==> src/rtl/clock_period_meter.sv <==
// Measures period and high time of an asynchronous slow clock in clk cycles, with a sticky stall timeout.
// Results appear SYNC_STAGES+1 clk after the in_clk edge; no backpressure, so period_valid is a 1-cycle pulse.
module clock_period_meter #(
    parameter int               CNT_W       = 27,
    parameter int               SYNC_STAGES = 2,
    parameter logic [CNT_W-1:0] MAX_PERIOD  = '1
) (
    input  logic             clk,
    input  logic             rstn,
    input  logic             in_clk,
    input  logic             enable,
    output logic             rise_tick,
    output logic [CNT_W-1:0] period,
    output logic [CNT_W-1:0] high_time,
    output logic             period_valid,
    output logic             timeout
);
    typedef enum logic [1:0] {IDLE, ARM, MEASURE} state_t;

    localparam logic [CNT_W-1:0] ONE = 1;

    state_t                 state;
    logic [SYNC_STAGES-1:0] sync_q;
    logic                   s;
    logic                   s_d;
    logic                   rise;
    logic [CNT_W-1:0]       cnt;
    logic [CNT_W-1:0]       hcnt;

    assign s    = sync_q[SYNC_STAGES-1];
    assign rise = s & ~s_d;

    // Synchronizer keeps running while disabled so the edge detector is valid on re-enable.
    always_ff @(posedge clk or negedge rstn) begin
        if (!rstn) begin
            sync_q <= '0;
            s_d    <= 1'b0;
        end else begin
            sync_q <= {sync_q[SYNC_STAGES-2:0], in_clk};
            s_d    <= s;
        end
    end

    always_ff @(posedge clk or negedge rstn) begin
        if (!rstn) begin
            state        <= IDLE;
            cnt          <= '0;
            hcnt         <= '0;
            rise_tick    <= 1'b0;
            period       <= '0;
            high_time    <= '0;
            period_valid <= 1'b0;
            timeout      <= 1'b0;
        end else begin
            rise_tick    <= enable & rise;
            period_valid <= 1'b0;
            if (!enable) begin
                state   <= IDLE;
                cnt     <= '0;
                hcnt    <= '0;
                timeout <= 1'b0;
            end else begin
                case (state)
                    IDLE: state <= ARM;
                    ARM: begin
                        if (rise) begin
                            cnt   <= ONE;
                            hcnt  <= ONE;
                            state <= MEASURE;
                        end
                    end
                    MEASURE: begin
                        // A rise landing on the last allowed cycle is a valid period, not a timeout.
                        if (rise) begin
                            period       <= cnt;
                            high_time    <= hcnt;
                            period_valid <= 1'b1;
                            timeout      <= 1'b0;
                            cnt          <= ONE;
                            hcnt         <= ONE;
                        end else if (cnt == MAX_PERIOD) begin
                            timeout <= 1'b1;
                            state   <= ARM;
                        end else begin
                            cnt  <= cnt + ONE;
                            hcnt <= hcnt + {{(CNT_W-1){1'b0}}, s};
                        end
                    end
                    default: state <= IDLE;
                endcase
            end
        end
    end
endmodule

==> config.mk <==
export PLATFORM = ihp-sg13g2
export DESIGN_NAME = clock_period_meter
export DESIGN_NICKNAME = d
export VERILOG_FILES = /design/src/rtl/clock_period_meter.sv
export SDC_FILE = /design/constraint.sdc
export NUM_CORES = 1
export LEC_CHECK = 0
export ABC_AREA = 1
export BUFFER_PORTS_ARGS = -buffer_cell sg13g2_buf_4
export CELL_PAD_IN_SITES_DETAIL_PLACEMENT = 1
export CELL_PAD_IN_SITES_GLOBAL_PLACEMENT = 2
export CORE_ASPECT_RATIO = 1.1
export CORE_MARGIN = 20
export CORE_UTILIZATION = 40
export CTS_CLUSTER_DIAMETER = 120
export CTS_CLUSTER_SIZE = 8
export DETAILED_ROUTE_END_ITERATION = 16
export PLACE_DENSITY = 0.82
export SYNTH_ARGS = -nofsm -noshare
export SYNTH_HDL_FRONTEND = slang
export SYNTH_SLANG_ARGS = --single-unit
==> constraint.sdc <==
create_clock -name clk -period 6.2 [get_ports clk]
set_input_delay 0.62 -clock clk [delete_from_list [all_inputs] [get_ports clk]]
set_output_delay 0.62 -clock clk [all_outputs]
set_load 0.02 [all_outputs]
==> results of run 1 <==
[flip-flops by register name, summed over array words and instances, names as in the netlist]
name and count:
hcnt 27, state 2, s_d 1, sync_q 2, cnt 27, high_time 27
rise_tick 1, period 27, timeout 1, period_valid 1
[stage by stage]
| stage | instance area (um^2) | utilization | hold slack (ps) |
|---|---|---|---|
| global placement | 10700 | 0.453 | 190 |
| floorplan | 9800 | - | 184 |
| CTS | 12300 | 0.520 | 192 |
| detailed placement | 10700 | 0.453 | 187 |
| global route | 12300 | 0.520 | 200 |
| finish | 12300 | 0.520 | 191 |
[critical path: cells and delay by family (launching register included)]
kind,cells,cell delay [ps]
DFF,1,220
AOI/OAI and AO/OA,1,50
and+or+nand+nor,13,1860
buffers and inverters,5,1030
[logic make-up after synthesis]
kind of cell              count (synthesis)  share of synthesized area
xor gates and xnor gates                  2                    0.00296
AOI/OAI and AO/OA                       118                      0.111
DFF                                     116                      0.580
buffers and inverters                   111                     0.0848
muxes                                     2                    0.00370
and+or+nand+nor                         269                      0.218
[Yosys cell counts]
library cell,number
inv_16,1
nor2_1,84
mux2_1,2
nand2_1,119
nor2b_1,3
nor4_1,2
nand3_1,39
nor2_2,1
a22oi_1,1
a21oi_2,1
buf_1,17
a21o_1,2
dfrbpq_1,116
nor3_1,4
a21oi_1,66
nand2b_1,1
buf_16,1
nand4_1,8
buf_8,7
inv_1,85
o21ai_1,48
xnor2_1,2
nor3_2,5
nand2_2,3
[report_power, final]
| part | internal (uW) | switching, uW | total (uW) |
|---|---|---|---|
| clock | 769 | 298 | 1070 |
| sequential | 1270 | 69.5 | 1340 |
| combinational | 231 | 271 | 503 |
| total | 2270 | 639 | 2910 |
[worst max-delay path by stage]
stage                       start              endpoint  slack [ps]  depth (start not counted)
6_report       cnt[0]$_DFFE_PN0P_  hcnt[14]$_DFFE_PN0P_        2900                         19
5_1_grt        cnt[0]$_DFFE_PN0P_  hcnt[14]$_DFFE_PN0P_        2500                         19
4_1_cts        cnt[0]$_DFFE_PN0P_  hcnt[14]$_DFFE_PN0P_        2870                         19
3_5_place_dp   cnt[0]$_DFFE_PN0P_  hcnt[14]$_DFFE_PN0P_        2880                         19
3_3_place_gp   cnt[0]$_DFFE_PN0P_  hcnt[12]$_DFFE_PN0P_        3050                         19
2_1_floorplan  cnt[0]$_DFFE_PN0P_   cnt[17]$_DFFE_PN0P_        4160                         16
[layout by cell type (no fill, tap or decap), types with 2 or more instances in the layout]
cell and instances:
buf_1 51, xnor2_1 2, nand2_1 119, nand4_1 8, buf_8 33, buf_16 16
nand3_1 39, nor4_1 2, nor3_1 4, nand2_2 3, o21ai_1 48, dfrbpq_1 116
a21oi_1 66, buf_4 60, mux2_1 2, inv_1 97, nor2b_1 3, nor3_2 5
a21o_1 2, nor2_1 84
[metal layers]
layer	up-vias	share of wire	track usage
Metal2	2025	0.60	0.185
Metal3	34	0.39	0.0978
Metal1	2369	-	-
Metal5	-	0.00037	0
Metal4	2	0.0072	0
[area by class of cell]
class / count / area share
Inverter: 86 / 0.0405
Clock buffer: 49 / 0.123
Multi-Input combinational cell: 391 / 0.268
Sequential cell: 116 / 0.463
Clock inverter: 12 / 0.00532
Timing Repair Buffer: 111 / 0.101
==> run metrics, run 1 <==
status finished with violations; failing checks max-fanout violations; via count 4430; dpl hpwl 14000 um; Post-layout nets 759; cts hold-fix bufs 0; FF-to-FF setup slack 2900 ps; final setup violating endpoints 0; max-fanout violation count 1; deepest clock path buffer count 3; Die Y 204 um; die area 38600 um^2; Metal2 wire length 11400 um; Vias/cell 5.79; WP data arrival 3530 ps; Net Count, Synth 622; Final ANT Viol Nets 0; Inst Count DP 704; post-layout min period 3300 ps; post-CTS resize count 0; FF-to-FF Start cnt[0]$_DFFE_PN0P_; Post-CTS Repair Setup Buffers 0; Hold WC Path Type flop to flop; Mapped Cells 618; Hold Path Depth 0; CP Class flop to flop; Final Non-Filler Cells 765; reg2reg end hcnt[14]$_DFFE_PN0P_; proportion of layout cells with a drive suffix above 1 0.157; number of synthesized register bits 116; critical path required time 6430 ps; synth warn 1; clock buffer count from CTS 49; Clock Root Buffer buf_8; worst-margin pin slew 372 ps; antenna diode count 0; most used cell, CP buf_1; residual overflow from global routing 0; total track usage 0.0681; FILL cells 1557; top cells by area, synth dfrbpq_1, nand2_1, nor2_1; Hold Violations, Final 0; Ports 61; fraction of the yosys area taken by sequential cells 0.580; worst slack, placed 2880 ps; hold wc startpoint sync_q[0]$_DFF_PN0_; Avg Synthesized Cell Area 15.9 um^2; FMAX 0.303 GHz; initial DRC count 164; Max H-tree Level 5; # clock sinks 116; Slew headroom 0.852; Max-Cap Viols 0; WL Metal4 137 um; Post-Route Skew 5.58 ps; initial antenna violation count 0; Worst-Skew Late Latency 360 ps; Final Slew Violations 0; r2r worst-path depth 19; post-synthesis cell type count 24; Initial Utilization 0.415; leakage power 0.725 uW; Placer Congestion 0.499; row count 42; final worst setup slack 2900 ps; synthesized area 9800 um^2; core area 23600 um^2; Crit. End Element flop; critical path peak fanout 8; first-pass GRT wire length 30900 um; setup_tns 0 ps; Pwr Density 237 nW/um^2; slowest CP cell buf_1; multi-input combinational cell area 3280 um^2; Hold Path Sink sync_q[1]$_DFF_PN0_; largest net degree at the start of global routing 17; Yosys top cell by area dfrbpq_1; vias in the first global route 4781; CTS clk-pin slew, worst paths 20 ps; RSZ-0062 raised after global routing no; DRT Wirelength 18900 um; port buffer count 60; crit share post-route 0.532; chip width 189 um; FF/Latch Area 5680 um^2; Critical Path, Cell by Cell nand2_2 > nor3_2 > nand2_2 > nor3_2 > nand4_1 > nor2_2 > nand3_1 > nor3_2 > nand4_1 > nor3_2 > nand3_1 > nand2_2 > buf_1 > buf_1 > buf_1 > buf_1 > buf_1 > nand2_1 > o21ai_1; Initial DRT Pass Iterations 4; Metal3 WL 7420 um; P&R area growth vs syn 25.3%; post-synth top area share 0.580; Max IR drop VDD 5160 uV; Residual DRC 0; routed len/inst 24.7 um; slowest stage delay, CP 310 ps; Critical Path Source Type flop; CTS tree done; n_taps 0; Overall Power 2910 uW
(Power assumes the default switching activity.)
==> run 2: changes to the inputs <==
--- a/config.mk
+++ b/config.mk
@@ -5,17 +5,17 @@
 export SDC_FILE = /design/constraint.sdc
 export NUM_CORES = 1
 export LEC_CHECK = 0
-export ABC_AREA = 1
+export ABC_AREA = 0
 export BUFFER_PORTS_ARGS = -buffer_cell sg13g2_buf_4
 export CELL_PAD_IN_SITES_DETAIL_PLACEMENT = 1
 export CELL_PAD_IN_SITES_GLOBAL_PLACEMENT = 2
 export CORE_ASPECT_RATIO = 1.1
 export CORE_MARGIN = 20
-export CORE_UTILIZATION = 40
+export CORE_UTILIZATION = 37
 export CTS_CLUSTER_DIAMETER = 120
 export CTS_CLUSTER_SIZE = 8
 export DETAILED_ROUTE_END_ITERATION = 16
-export PLACE_DENSITY = 0.82
+export PLACE_DENSITY = 0.76
 export SYNTH_ARGS = -nofsm -noshare
 export SYNTH_HDL_FRONTEND = slang
 export SYNTH_SLANG_ARGS = --single-unit
==> constraint.sdc (replaced) <==
create_clock -name clk -period 2.87 [get_ports clk]
set_input_delay 0.287 -clock clk [delete_from_list [all_inputs] [get_ports clk]]
set_output_delay 0.287 -clock clk [all_outputs]
set_load 0.02 [all_outputs]
==> run metrics, run 2 <==
post-CTS resize count 0; most common cell after layout, fill and taps aside dfrbpq_1; Final ANT Viol Nets 0; clock buffer count from CTS 49; die area 42000 um^2; Net Count, Synth 547; Top FF cell, synth dfrbpq_1; Ports 61; critical path peak fanout 8; max-fanout violation count 1; CTS tree done; internal power 3920 uW; post-synth top area share 0.564; proportion of layout cells with a drive suffix above 1 0.178; XOR/XNOR Fraction of Synth Area 0.00144; part of the power in registers 0.480; largest net degree at the start of global routing 17; fraction of the yosys area taken by sequential cells 0.564; Avg Synthesized Cell Area 18.5 um^2; port buffer count 60; slowest CP cell nand4_1; row count 45; Final Slew Violations 0; critical path required time 3100 ps; # clock sinks 116; antenna diode count 0; Clock power frac 0.497; WP data arrival 2060 ps; n_taps 0; WHS 112 ps; initial DRC count 123; Critical Path Source cnt[1]$_DFFE_PN0P_; Critical Path Source Type flop; sw frac 0.158; Initial Utilization 0.377; leakage power 0.932 uW; P&R area growth vs syn 23.7%; Initial DRT Pass Iterations 4; crit share post-route 0.637; post-synthesis mux area share 0.0703; Overall Power 4650 uW; Compound-Gate Fraction of Synth Area 0.126; total track usage 0.0678; final setup violating endpoints 0; failing checks max-fanout violations; Pwr Density 373 nW/um^2; Buf/Inv on CP 2; FF-to-FF setup slack 1040 ps; hold wc startpoint enable; number of synthesized register bits 116; r2r worst-path depth 8; worst slack, placed 1070 ps; Worst-Skew Late Latency 370 ps; post-synthesis cell type count 34; status finished with violations; FF-to-FF Start cnt[1]$_DFFE_PN0P_; Hold WC Path Type input pin to flop; top cells by area, synth dfrbpq_1, mux2_1, o21ai_1; post-layout min period 1830 ps; worst-margin pin slew 403 ps; Yosys top cell by area dfrbpq_1; cts hold-fix bufs 1; synth warn 1; critical path's top delay family simple AND/OR/NAND/NOR gates; simple-gate portion of the synthesized area 0.180; via count 4485; CP Class flop to flop; setup_tns 0 ps; Post-layout nets 670; Mapped Cells 543; Critical Path, Cell by Cell nand4_1 > nor4_2 > and4_2 > a21o_2 > buf_1 > buf_1 > o21ai_1 > o21ai_1; core area 26700 um^2; Max IR drop VDD 15200 uV; Comb pwr share 0.023; Placer Congestion 0.496; Hold Violations, Final 0; FMAX 0.547 GHz; top post-synthesis cells by count dfrbpq_1, o21ai_1, a21oi_1; Residual DRC 0; Slew headroom 0.839; synthesized area 10100 um^2; Post-CTS Repair Setup Buffers 0; chip width 197 um; first-pass GRT wire length 32800 um; residual overflow from global routing 0; RSZ-0062 raised after global routing no; Post-Route Skew 10.3 ps; Vias/cell 6.63; reg2reg end cnt[2]$_DFFE_PN0P_; routed len/inst 30.2 um; slowest stage delay, CP 310 ps; CTS clk-pin slew, worst paths 20 ps; Clock Root Buffer buf_8; dpl hpwl 15100 um; Hold Path Sink state[0]$_DFFE_PN0P_; most common cell in the netlist dfrbpq_1; final worst setup slack 1040 ps; Max H-tree Level 5; largest family of logic cells by synthesized area simple AND/OR/NAND/NOR gates; commonest cells after routing, fill and taps aside dfrbpq_1, o21ai_1, buf_4; Hold Path Depth 3; initial antenna violation count 0; DRT Wirelength 20400 um; Die Y 213 um; vias in the first global route 4769; deepest clock path buffer count 3; Max-Cap Viols 0; Switch Pwr 735 uW; Crit. End Element flop
==> run 2: power by group through the flow <==
stage / sequential (uW) / clock (uW) / combinational, uW
floorplan: 2250 / 0 / 56.5
global placement: 2250 / 0 / 107
detailed placement: 2250 / 0 / 109
CTS: 2230 / 2340 / 111
global route: 2230 / 2440 / 122
finish: 2230 / 2310 / 109
==> run 2: routing by layer <==
layer,wire (um),global-route usage,vias up
Metal2,11500,0.176,2146
Metal1,-,-,2280
Metal5,0,0,-
Metal4,271,0,0
Metal3,8650,0.104,59
==> run 2: worst min-delay path: cells and delay by family <==
kind / cells / cell delay, ps
AOI/OAI and AO/OA: 1 / 40
buffers and inverters: 2 / 110
==> run 2: cell families after synthesis <==
family,count (synthesis)
AOI/OAI and AO/OA,132
xor gates and xnor gates,1
buffers and inverters,66
DFF,116
muxes,39
and+or+nand+nor,189
==> run 2: area by class of cell <==
type / count / area [um^2]
repair buffers: 115 / 1280
clock buffers: 49 / 1500
flip-flops and latches: 116 / 5680
fillers: 1711 / 14200
inverters: 23 / 125
multi-input cells: 361 / 3800
clock inverters: 12 / 65.3
==> run 2: how the worst max path moves through the flow <==
| stage | to | slack, ps | cells after the start |
|---|---|---|---|
| finish | cnt[2]$_DFFE_PN0P_ | 1040 | 8 |
| global route | hcnt[25]$_DFFE_PN0P_ | 860 | 7 |
| CTS | hcnt[25]$_DFFE_PN0P_ | 1040 | 7 |
| detailed placement | hcnt[25]$_DFFE_PN0P_ | 1070 | 7 |
| global placement | cnt[2]$_DFFE_PN0P_ | 1170 | 8 |
| floorplan | cnt[25]$_DFFE_PN0P_ | 1510 | 8 |
==> run 2: metrics by stage <==
step	instance area, um^2	instances	util
floorplan	10100	543	-
finish	12500	676	0.467
CTS	12500	676	0.467
detailed placement	10900	614	0.407
global placement	10900	614	0.407
global route	12500	676	0.467
==> run 3: changes to the inputs <==
--- a/config.mk
+++ b/config.mk
@@ -5,17 +5,17 @@
 export SDC_FILE = /design/constraint.sdc
 export NUM_CORES = 1
 export LEC_CHECK = 0
-export ABC_AREA = 0
+export ABC_AREA = 1
 export BUFFER_PORTS_ARGS = -buffer_cell sg13g2_buf_4
 export CELL_PAD_IN_SITES_DETAIL_PLACEMENT = 1
 export CELL_PAD_IN_SITES_GLOBAL_PLACEMENT = 2
 export CORE_ASPECT_RATIO = 1.1
 export CORE_MARGIN = 20
-export CORE_UTILIZATION = 37
+export CORE_UTILIZATION = 39
 export CTS_CLUSTER_DIAMETER = 120
 export CTS_CLUSTER_SIZE = 8
 export DETAILED_ROUTE_END_ITERATION = 16
-export PLACE_DENSITY = 0.76
+export PLACE_DENSITY = 0.8
 export SYNTH_ARGS = -nofsm -noshare
 export SYNTH_HDL_FRONTEND = slang
 export SYNTH_SLANG_ARGS = --single-unit
==> constraint.sdc (replaced) <==
create_clock -name clk -period 1.9 [get_ports clk]
set_input_delay 0.19 -clock clk [delete_from_list [all_inputs] [get_ports clk]]
set_output_delay 0.19 -clock clk [all_outputs]
set_load 0.02 [all_outputs]
==> run metrics, run 3 (same netlist as run 1, synthesis figures left out) <==
status finished with violations; failing checks max-fanout violations, negative setup slack; residual overflow from global routing 0; CTS clk-pin slew, worst paths 20 ps; P&R area growth vs syn 38.8%; CTS tree done; total placed instance area 11300 um^2; routed len/inst 24.2 um; DR top layer Metal4; antenna diode count 0; post-layout min period 2000 ps; total track usage 0.0728; largest net degree at the start of global routing 17; final setup violating endpoints 51; final worst setup slack -102 ps; design area 13600 um^2; vias in the first global route 5088; deepest clock path buffer count 3; Critical Path Source Type flop; Worst-Skew Late Latency 370 ps; Clock Root Buffer buf_8; slowest CP cell dfrbpq_2; Metal2 wire length 12400 um; crit share post-route 1.05; die area 39400 um^2; WL Metal4 238 um; Die Y 206 um; critical path peak fanout 8; Final Slew Violations 0; final design utilization 0.555; Max H-tree Level 5; Max IR drop VDD 8540 uV; Final ANT Viol Nets 0; RSZ-0062 raised after global routing yes; most common cell after layout, fill and taps aside dfrbpq_1; max-fanout violation count 1; FMAX 0.500 GHz; Metal3 WL 8000 um; initial DRC count 161; slowest stage delay, CP 190 ps; initial antenna violation count 0; Ports 61; Initial Utilization 0.400; critical path's top delay family simple AND/OR/NAND/NOR gates; Critical Path, Cell by Cell nand2_2 > nor3_2 > nand2_2 > nor3_2 > nand4_1 > nor2_2 > nand3_1 > nor3_2 > nand4_1 > nor3_2 > nand3_1 > nand2_2 > buf_2 > buf_8 > buf_16 > nand2_2 > o21ai_1; clock buffer count from CTS 49; Hold Violations, Final 0; Slew headroom 0.869; critical path required time 2130 ps; dpl hpwl 15000 um; core area 24500 um^2; leakage power 0.700 uW; Buf/Inv on CP 3; Hold WC Path Type input pin to flop; Post-Route Skew 7.26 ps; CP Class flop to flop; WP data arrival 2240 ps; chip width 191 um; Initial DRT Pass Iterations 4; row count 43; Post-layout nets 845; n_taps 0; via count 4724; Placer Congestion 0.495; # clock sinks 116; Max-Cap Viols 0; port buffer count 60; first-pass GRT wire length 33100 um; commonest cells after routing, fill and taps aside dfrbpq_1, buf_1, inv_1; Vias/cell 5.55; DRT Wirelength 20600 um; worst-margin pin slew 328 ps; Residual DRC 0; Pwr Density 724 nW/um^2; proportion of layout cells with a drive suffix above 1 0.241; Crit. End Element flop
run 3: routing by layer:
layer	global-route usage	up-vias
Metal1	-	2550
Metal2	0.198	2146
Metal3	0.104	28
Metal4	0	0
Metal5	0	-
run 3: tightest hold or removal path, cell delays in order:
cell	delay [ps]
buf_4	60
nand3_1	50
a21oi_1	60
run 3: stage by stage:
stage / power [uW] / hold slack, ps / std cells / worst slack [ps] / TNS (ps)
global placement: 6170 / 191 / 762 / -6.18 / -21.2
detailed placement: 6210 / 193 / 762 / -98.5 / -2590
global route: 10300 / 35.5 / 851 / -313 / -14670
CTS: 9860 / 21.6 / 842 / -61.2 / -1560
floorplan: 5200 / 184 / 618 / -121 / -5600
finish: 9850 / 39.1 / 851 / -102 / -3220
run 3: layout make-up:
class | instances | area [um^2]
clock inverters | 12 | 65.3
flip-flops and latches | 116 | 5690
inverters | 86 | 501
fillers | 1626 | 10900
repair buffers | 197 | 2360
clock buffers | 49 | 1500
multi-input cells | 391 | 3480
run 3: path summary, 6_finish.rpt:
path                                     endpoint  depth (start not counted)                start  slack, ps
min in group asynchronous     hcnt[0]$_DFFE_PN0P_                          2                 rstn        210
hold reg to reg               sync_q[1]$_DFF_PN0_                          0  sync_q[0]$_DFF_PN0_        190
hold / removal               state[1]$_DFFE_PN0P_                          3               enable         40
setup reg to reg              hcnt[5]$_DFFE_PN0P_                         17   cnt[0]$_DFFE_PN0P_       -100
max in group asynchronous  period[25]$_DFFE_PN0P_                          3                 rstn       1260
setup / recovery              hcnt[5]$_DFFE_PN0P_                         17   cnt[0]$_DFFE_PN0P_       -100
run 3: where the power goes:
group          switching, uW  total, uW  internal [uW]
sequential               223       4370           4140
combinational            967       1990           1020
clock                    991       3500           2510
run 3: what timing repair did:
| item | 4_1_cts | 5_1_grt |
|---|---|---|
| hold buffers | 1 | 0 |
| endpoints found under the hold margin | 1 | 0 |
| resized for setup | 32 | 48 |
| setup buffers | 19 | 13 |
| setup endpoints to repair | 53 | 56 |
| pin swaps | 2 | 7 |
